==> config.mk <==
export PLATFORM = ihp-sg13g2
export DESIGN_NAME = encoder_8to3_seq
export DESIGN_NICKNAME = d
export VERILOG_FILES = /design/src/rtl/encoder_8to3_seq.sv
export SDC_FILE = /design/constraint.sdc
export NUM_CORES = 1
export LEC_CHECK = 0
export ABC_AREA = 0
export BUFFER_PORTS_ARGS = -buffer_cell sg13g2_buf_2
export CORE_AREA = 18 18 81 84
export CTS_CLUSTER_DIAMETER = 60
export CTS_CLUSTER_SIZE = 7
export DETAILED_ROUTE_END_ITERATION = 16
export DIE_AREA = 0 0 99 102
export GPL_TIMING_DRIVEN = 0
export PLACE_DENSITY_LB_ADDON = 0.08
export SYNTH_ARGS = -nofsm -noshare
export SYNTH_HDL_FRONTEND = slang
export SYNTH_SLANG_ARGS = --single-unit
==> constraint.sdc <==
create_clock -name clk -period 1.35 [get_ports clk]
set_input_delay 0.0675 -clock clk [delete_from_list [all_inputs] [get_ports clk]]
set_output_delay 0.0675 -clock clk [all_outputs]
set_load 0.1 [all_outputs]
==> src/rtl/encoder_8to3_seq.sv <==
// Sequential 8-to-3 priority encoder with a pending-request register and valid/ack handshake.
// Optional registered "multi" (more codes queued) output enabled by ENCODER_MULTI_EN.
module encoder_8to3_seq (
  input  logic clk,
  input  logic rst,
  input  logic D0,
  input  logic D1,
  input  logic D2,
  input  logic D3,
  input  logic D4,
  input  logic D5,
  input  logic D6,
  input  logic D7,
  input  logic ack,
  output logic A0,
  output logic A1,
  output logic A2,
  output logic valid
`ifdef ENCODER_MULTI_EN
  ,
  output logic multi
`endif
);

  typedef enum logic {IDLE, HOLD} state_t;

  state_t     state_q, state_d;
  logic [7:0] pending_q, pending_d;
  logic [2:0] code_q, code_d;
  logic [7:0] req;
  logic [7:0] grant_mask;
  logic [2:0] grant_idx;
  logic       grant;
  logic       has_pend;

  assign req      = {D7, D6, D5, D4, D3, D2, D1, D0};
  assign has_pend = |pending_q;

  // Ascending scan: the last set bit seen is the highest, so it wins.
  always_comb begin
    grant_idx = 3'd0;
    for (int i = 0; i < 8; i++) begin
      if (pending_q[i]) grant_idx = 3'(i);
    end
  end

  always_comb begin
    state_d    = state_q;
    code_d     = code_q;
    grant      = 1'b0;
    grant_mask = 8'd0;
    case (state_q)
      IDLE: if (has_pend) grant = 1'b1;
      HOLD: begin
        if (ack) begin
          if (has_pend) grant = 1'b1;
          else          state_d = IDLE;
        end
      end
      default: state_d = IDLE;
    endcase
    if (grant) begin
      state_d    = HOLD;
      code_d     = grant_idx;
      grant_mask = 8'b1 << grant_idx;
    end
    // A request line high on its own grant edge re-arms the bit.
    pending_d = (pending_q & ~grant_mask) | req;
  end

  always_ff @(posedge clk or posedge rst) begin
    if (rst) begin
      state_q   <= IDLE;
      pending_q <= 8'd0;
      code_q    <= 3'd0;
    end else begin
      state_q   <= state_d;
      pending_q <= pending_d;
      code_q    <= code_d;
    end
  end

  assign A0    = code_q[2];
  assign A1    = code_q[1];
  assign A2    = code_q[0];
  assign valid = (state_q == HOLD);

`ifdef ENCODER_MULTI_EN
  logic multi_q, multi_d;

  assign multi_d = (state_d == HOLD) && (|pending_d);

  always_ff @(posedge clk or posedge rst) begin
    if (rst) multi_q <= 1'b0;
    else     multi_q <= multi_d;
  end

  assign multi = multi_q;
`endif

endmodule

==> results of run 1 <==
==> placed cells by master (no fill, tap or decap), types with 2 or more instances in the layout <==
cell type / n
inv_1: 4
nor2_1: 3
mux2_1: 2
buf_2: 17
nand2_1: 2
nand2b_1: 3
nand3b_1: 2
a21o_1: 6
nor4_1: 2
dfrbpq_1: 12
o21ai_1: 5
buf_1: 2
==> cell type report <==
class                           count  area, µm²
Fill cell                         290       2840
Sequential cell                    12        588
Inverter                            4       21.8
Clock buffer                        3       27.2
Timing Repair Buffer               16        142
Multi-Input combinational cell     34        388
==> kinds of logic (layout without fill, tap and decap cells) <==
| kind of cell | count (synthesis) | in the layout | share of synthesized area |
|---|---|---|---|
| buf+inv | 4 | 23 | 0.0218 |
| simple gates | 20 | 20 | 0.216 |
| flops | 12 | 12 | 0.589 |
| mux | 2 | 2 | 0.0364 |
| compound gates | 12 | 12 | 0.136 |
==> power by group through the flow <==
stage                     combinational [mW]  clock [mW]  sequential (mW)
after floorplan                       0.0169           0            0.484
after global placement                0.0591           0            0.463
after detailed placement              0.0607           0            0.463
after CTS                             0.0609       0.126            0.454
after global routing                  0.0642       0.137            0.455
final                                 0.0597       0.123            0.454
==> state kept, by name, indices dropped and copies added (netlist names) <==
register,flops
valid,1
pending_q,8
code_q,3
==> path summary, 6_finish.rpt <==
path,endpoint,slack [ns],cells past startpoint
setup / recovery,pending_q[0]$_DFF_PP0_,0.35,4
hold / removal,pending_q[6]$_DFF_PP0_,0.04,2
setup reg to reg,pending_q[0]$_DFF_PP0_,0.35,4
hold reg to reg,code_q[2]$_DFFE_PP0P_,0.31,2
max in group asynchronous,code_q[2]$_DFFE_PP0P_,0.97,3
min in group asynchronous,pending_q[7]$_DFF_PP0_,0.25,3
==> routing by layer <==
metal   share of wire  global-route usage  vias up
Metal4              0                   0        0
Metal5              0                   0        -
Metal1              -                   -      227
Metal2           0.51              0.0654      189
Metal3           0.49              0.0479        0
==> metrics by stage <==
| stage | setup slack (ns) | total power [mW] | area [µm²] |
|---|---|---|---|
| floorplan | 0.295 | 0.501 | 998 |
| global placement | 0.372 | 0.522 | 1120 |
| detailed placement | 0.372 | 0.523 | 1140 |
| CTS | 0.335 | 0.641 | 1170 |
| global route | 0.241 | 0.656 | 1170 |
| finish | 0.350 | 0.637 | 1170 |
==> metrics.md, run 1 <==
| Metric | Value |
|---|---|
| Metal4 routed WL | 0 µm |
| Synth Instances | 50 |
| DRT iter0 DRCs | 26 |
| Logic pwr share | 0.094 |
| Sw Ratio | 0.194 |
| Postcts setup bufs | 0 |
| WL Metal3 | 891 µm |
| Psw | 0.124 mW |
| Setup-failing EPs final | 0 |
| PostCTS Resize Cnt | 0 |
| Placed cells | 66 |
| Required @ worst endpoint | 1.42 ns |
| RSZ-0062 raised after global routing | false |
| Worst setup EP type | flop |
| Worst setup path class | flop to flop |
| Post-DP HPWL | 1460 µm |
| Area Overhead vs Synth | 16.9% |
| CTS tree | built |
| Number of global-route vias before repair | 467 |
| Worst hold start | D6 |
| Final hold viol count | 0 |
| Post-synth top cells | dfrbpq_1 (12), a21o_1 (6), o21ai_1 (5) |
| Rows | 17 |
| Post-route antenna net violation count | 0 |
| Vias | 416 |
| Maximum vdd drop | 2.31 mV |
| Initial Utilization | 0.249 |
| GP Congestion | 0.456 |
| Vias/cell | 6.03 |
| Setup TNS | 0 ns |
| Die Footprint | 10,100 µm² |
| Diode count | 0 |
| Final Util | 0.291 |
| Class of the worst hold path | primary input to flop |
| Syn nets | 61 |
| Crit path largest cell delay | 0.32 ns |
| Final hold slack | 0.0405 ns |
| Synth warn | 1 |
| Worst-Margin Slew | 0.345 ns |
| Post-route DRC | 0 |
| Worst skew pair latency | 0.17 ns |
| Synth top area cells | dfrbpq_1 (59%), a21o_1 (7.6%), o21ai_1 (4.5%) |
| Clock share of power | 0.193 |
| Skew final | 0.00400 ns |
| Seq pwr share | 0.713 |
| Core ar. | 4010 µm² |
| Max frequency | 1.00 GHz |
| Number of synthesized register bits | 12 |
| Maxcap violations | 0 |
| Non-filler instance count after layout | 69 |
| Crit Path Max Fanout | 5 |
| Bufs and invs on worst path | 1 |
| Netlist Area Pre-Place | 998 µm² |
| Pwr dens | 546 nW/µm² |
| Crit path DAT | 1.07 ns |
| IO Pins | 15 |
| Tmin final | 1.00 ns |
| CTS buffer count | 3 |
| Final WL | 1810 µm |
| Top-count cell post-synth | dfrbpq_1 |
| Slowest CP cell | a221oi_1 |
| H-tree depth | 1 |
| Clk Tree Root Cell | buf_2 |
| Syn_area_per_cell | 20.0 µm² |
| # nets final | 82 |
| DR pass1 iterations | 3 |
| Ys flop type | dfrbpq_1 |
| P_leak | 179 nW |
| Worst-path clk slew | 0.08 ns |
| Global-route wire length before repair | 2940 µm |
| Slew Viols, Final | 0 |
| Clk sinks | 12 |
| Netlist cell types | 19 |
| Share of layout cells above drive strength 1 | 0.290 |
| Count of hold-fix buffers inserted at cts | 0 |
| Crit path max-delay family | compound AO/OA/AOI/OAI gates |
| Wl on Metal2 | 922 µm |
| Status | completed |
| Seq/Total Area, Yosys | 0.589 |
| P_int | 0.513 mW |
| Die Ht | 102 µm |
| Rel. slew slack | 0.862 |
| Total gr overflow | 0 |
| Worst path cell trace | inv_1, a221oi_1, nand3_1, a21o_1 |
| Worst Setup SP | pending_q[4]$_DFF_PP0_ |
| DR WL/cell | 26.3 µm |
| Largest net degree at the start of global routing | 9 |
| Cell taking the most area after synthesis | dfrbpq_1 |
| Total global-route track usage | 0.0280 |
| FF-to-FF Start | pending_q[4]$_DFF_PP0_ |
| Critical Path Start Type | flop |
| Initial antenna violation count | 0 |
| Top-area cell type share of the netlist area | 0.589 |
| Well Taps | 0 |
| Max-fanout violation count | 0 |
| Max clock buf depth | 2 |
| Period Utilization, post-route | 0.741 |
| Die Wd | 99 µm |
| IO Port Bufs | 14 |
(Power assumes the default switching activity.)
==> run 2, diff against run 1 <==
- clock period: 1.35 -> 1 ns (I/O delays scaled with it)
==> run 2 against run 1 <==
Compared with the run above:
- global-route usage up 0.13 points
- non-clock buffer count up 4
- flip-flop and latch count unchanged
- highest routed layer is now Metal4
- sequential share of layout area down 1.6 points
- core utilization up 1.4 points
- wire length up 4.3%
- fmax up 8.9%
- die area unchanged
==> metrics.md, run 2 (synthesized netlist as in run 1, its figures left out) <==
| Metric | Value |
|---|---|
| Total global-route track usage | 0.0292 |
| Global-route wire length before repair | 3050 µm |
| Count of hold-fix buffers inserted at cts | 0 |
| Post-route DRC | 0 |
| Period Utilization, post-route | 0.918 |
| Max-fanout violation count | 0 |
| Worst setup EP type | flop |
| Initial antenna violation count | 0 |
| Critical Path Start Type | flop |
| Worst-path clk slew | 0.08 ns |
| R2R setup slack | 0.08 ns |
| IO Port Bufs | 14 |
| Final WL | 1890 µm |
| Post-DP HPWL | 1450 µm |
| Slew Viols, Final | 0 |
| Most common cell after layout, fill and taps aside | buf_2 |
| Tot Pwr | 0.875 mW |
| # nets final | 86 |
| Pre-CTS setup slack | 0.0291 ns |
| Worst-Margin Slew | 0.237 ns |
| Crit path DAT | 1.00 ns |
| Final hold viol count | 0 |
| Max clock buf depth | 2 |
| Skew final | 0.0116 ns |
| Class of the worst hold path | primary input to flop |
| Rel. slew slack | 0.906 |
| Biggest register | pending_q |
| GP Congestion | 0.456 |
| Die Wd | 99 µm |
| Worst Setup SP | pending_q[4]$_DFF_PP0_ |
| P_leak | 175 nW |
| DR WL/cell | 25.6 µm |
| Metal4 routed WL | 6 µm |
| Worst hold start | D4 |
| Maxcap violations | 0 |
| Post-route antenna net violation count | 0 |
| Core ar. | 4010 µm² |
| Wl on Metal2 | 1010 µm |
| Setup TNS | 0 ns |
| Tmin final | 0.918 ns |
| FF-to-FF Start | pending_q[4]$_DFF_PP0_ |
| RSZ-0062 raised after global routing | false |
| Crit Path Max Fanout | 5 |
| Total gr overflow | 0 |
| Final setup margin | 0.0818 ns |
| Setup crit end | pending_q[0]$_DFF_PP0_ |
| Clk Tree Root Cell | buf_2 |
| CTS tree | built |
| CTS buffer count | 3 |
| Share of layout cells above drive strength 1 | 0.365 |
| Worst skew pair latency | 0.18 ns |
| Area Overhead vs Synth | 22.7% |
| Initial Utilization | 0.249 |
| Flip-flop count of the largest register after layout | 8 |
| Maximum vdd drop | 1.81 mV |
| IO Pins | 15 |
| Die Footprint | 10,100 µm² |
| Worst Reg-to-Reg Cells | 4 |
| Status | completed |
| H-tree depth | 1 |
| Well Taps | 0 |
| Worst setup path class | flop to flop |
| End of the worst register-to-register path | pending_q[0]$_DFF_PP0_ |
| DRT iter0 DRCs | 11 |
| Final hold slack | 0.0143 ns |
| Rows | 17 |
| Pwr dens | 715 nW/µm² |
| Clk sinks | 12 |
| Number of global-route vias before repair | 482 |
| Diode count | 0 |
| Max frequency | 1.09 GHz |
| Setup-failing EPs final | 0 |
| Largest net degree at the start of global routing | 9 |
| Die Ht | 102 µm |
| Leading cell types in the layout, fill and taps excluded | buf_2 (18), dfrbpq_1 (7), a21o_1 (6), buf_1 (6) |
| WL Metal3 | 878 µm |
| Required @ worst endpoint | 1.08 ns |
| Hold Crit Depth | 3 |
| Vias | 426 |
| Vias/cell | 5.76 |
| DR pass1 iterations | 3 |
[run 2: changes by cell type in the layout (fill, tap and decap cells not counted)]
cell and delta:
nor4_2 +1, nor4_1 -1, dfrbpq_1 -5, buf_1 +4, buf_2 +1, dfrbpq_2 +5
[run 2: through the flow]
stage,std cells,util,cell area [µm²]
6_report,74,0.305,1220
5_1_grt,74,0.305,1220
4_1_cts,72,0.297,1190
3_5_place_dp,66,0.285,1140
3_3_place_gp,64,0.281,1130
2_1_floorplan,50,-,1000
[run 2: report_power, final]
group | switching, mW | internal (mW)
registers | 0.00978 | 0.607
logic | 0.0533 | 0.0283
clock network | 0.106 | 0.0713
[run 2: area by class of cell]
| cell class | instances | area (µm²) |
|---|---|---|
| fillers | 285 | 2790 |
| flip-flops and latches | 12 | 597 |
| multi-input cells | 34 | 399 |
| repair buffers | 20 | 172 |
| clock buffers | 4 | 34.5 |
| inverters | 4 | 21.8 |
[run 2: repair_timing]
item                                    CTS  global route
gates cloned                              0             0
pin swaps                                 1             3
gates resized for setup                   0             5
endpoints found under the setup margin    1             4
setup buffers                             2             2
[run 2: worst min path at each step]
| stage | to | slack, ns |
|---|---|---|
| final | pending_q[4]$_DFF_PP0_ | 0.01 |
| after global routing | pending_q[4]$_DFF_PP0_ | 0.0005 |
| after CTS | pending_q[4]$_DFF_PP0_ | 0.008 |
| after detailed placement | pending_q[4]$_DFF_PP0_ | 0.21 |
| after global placement | pending_q[4]$_DFF_PP0_ | 0.21 |
| after floorplan | pending_q[4]$_DFF_PP0_ | 0.14 |
[run 2: layer usage]
layer   vias to the layer above  part of all wire  GRT usage
Metal2                      186              0.53     0.0705
Metal4                        0            0.0032          0
Metal5                        -                 0          0
Metal3                        2              0.46     0.0483
Metal1                      238                 -          -
[run 2: critical path, cell delays in order (launching register included)]
cell and delay, ns:
dfrbpq_2 0.22, or4_1 0.22, nor3_2 0.13, nand3_1 0.11, a21o_1 0.13
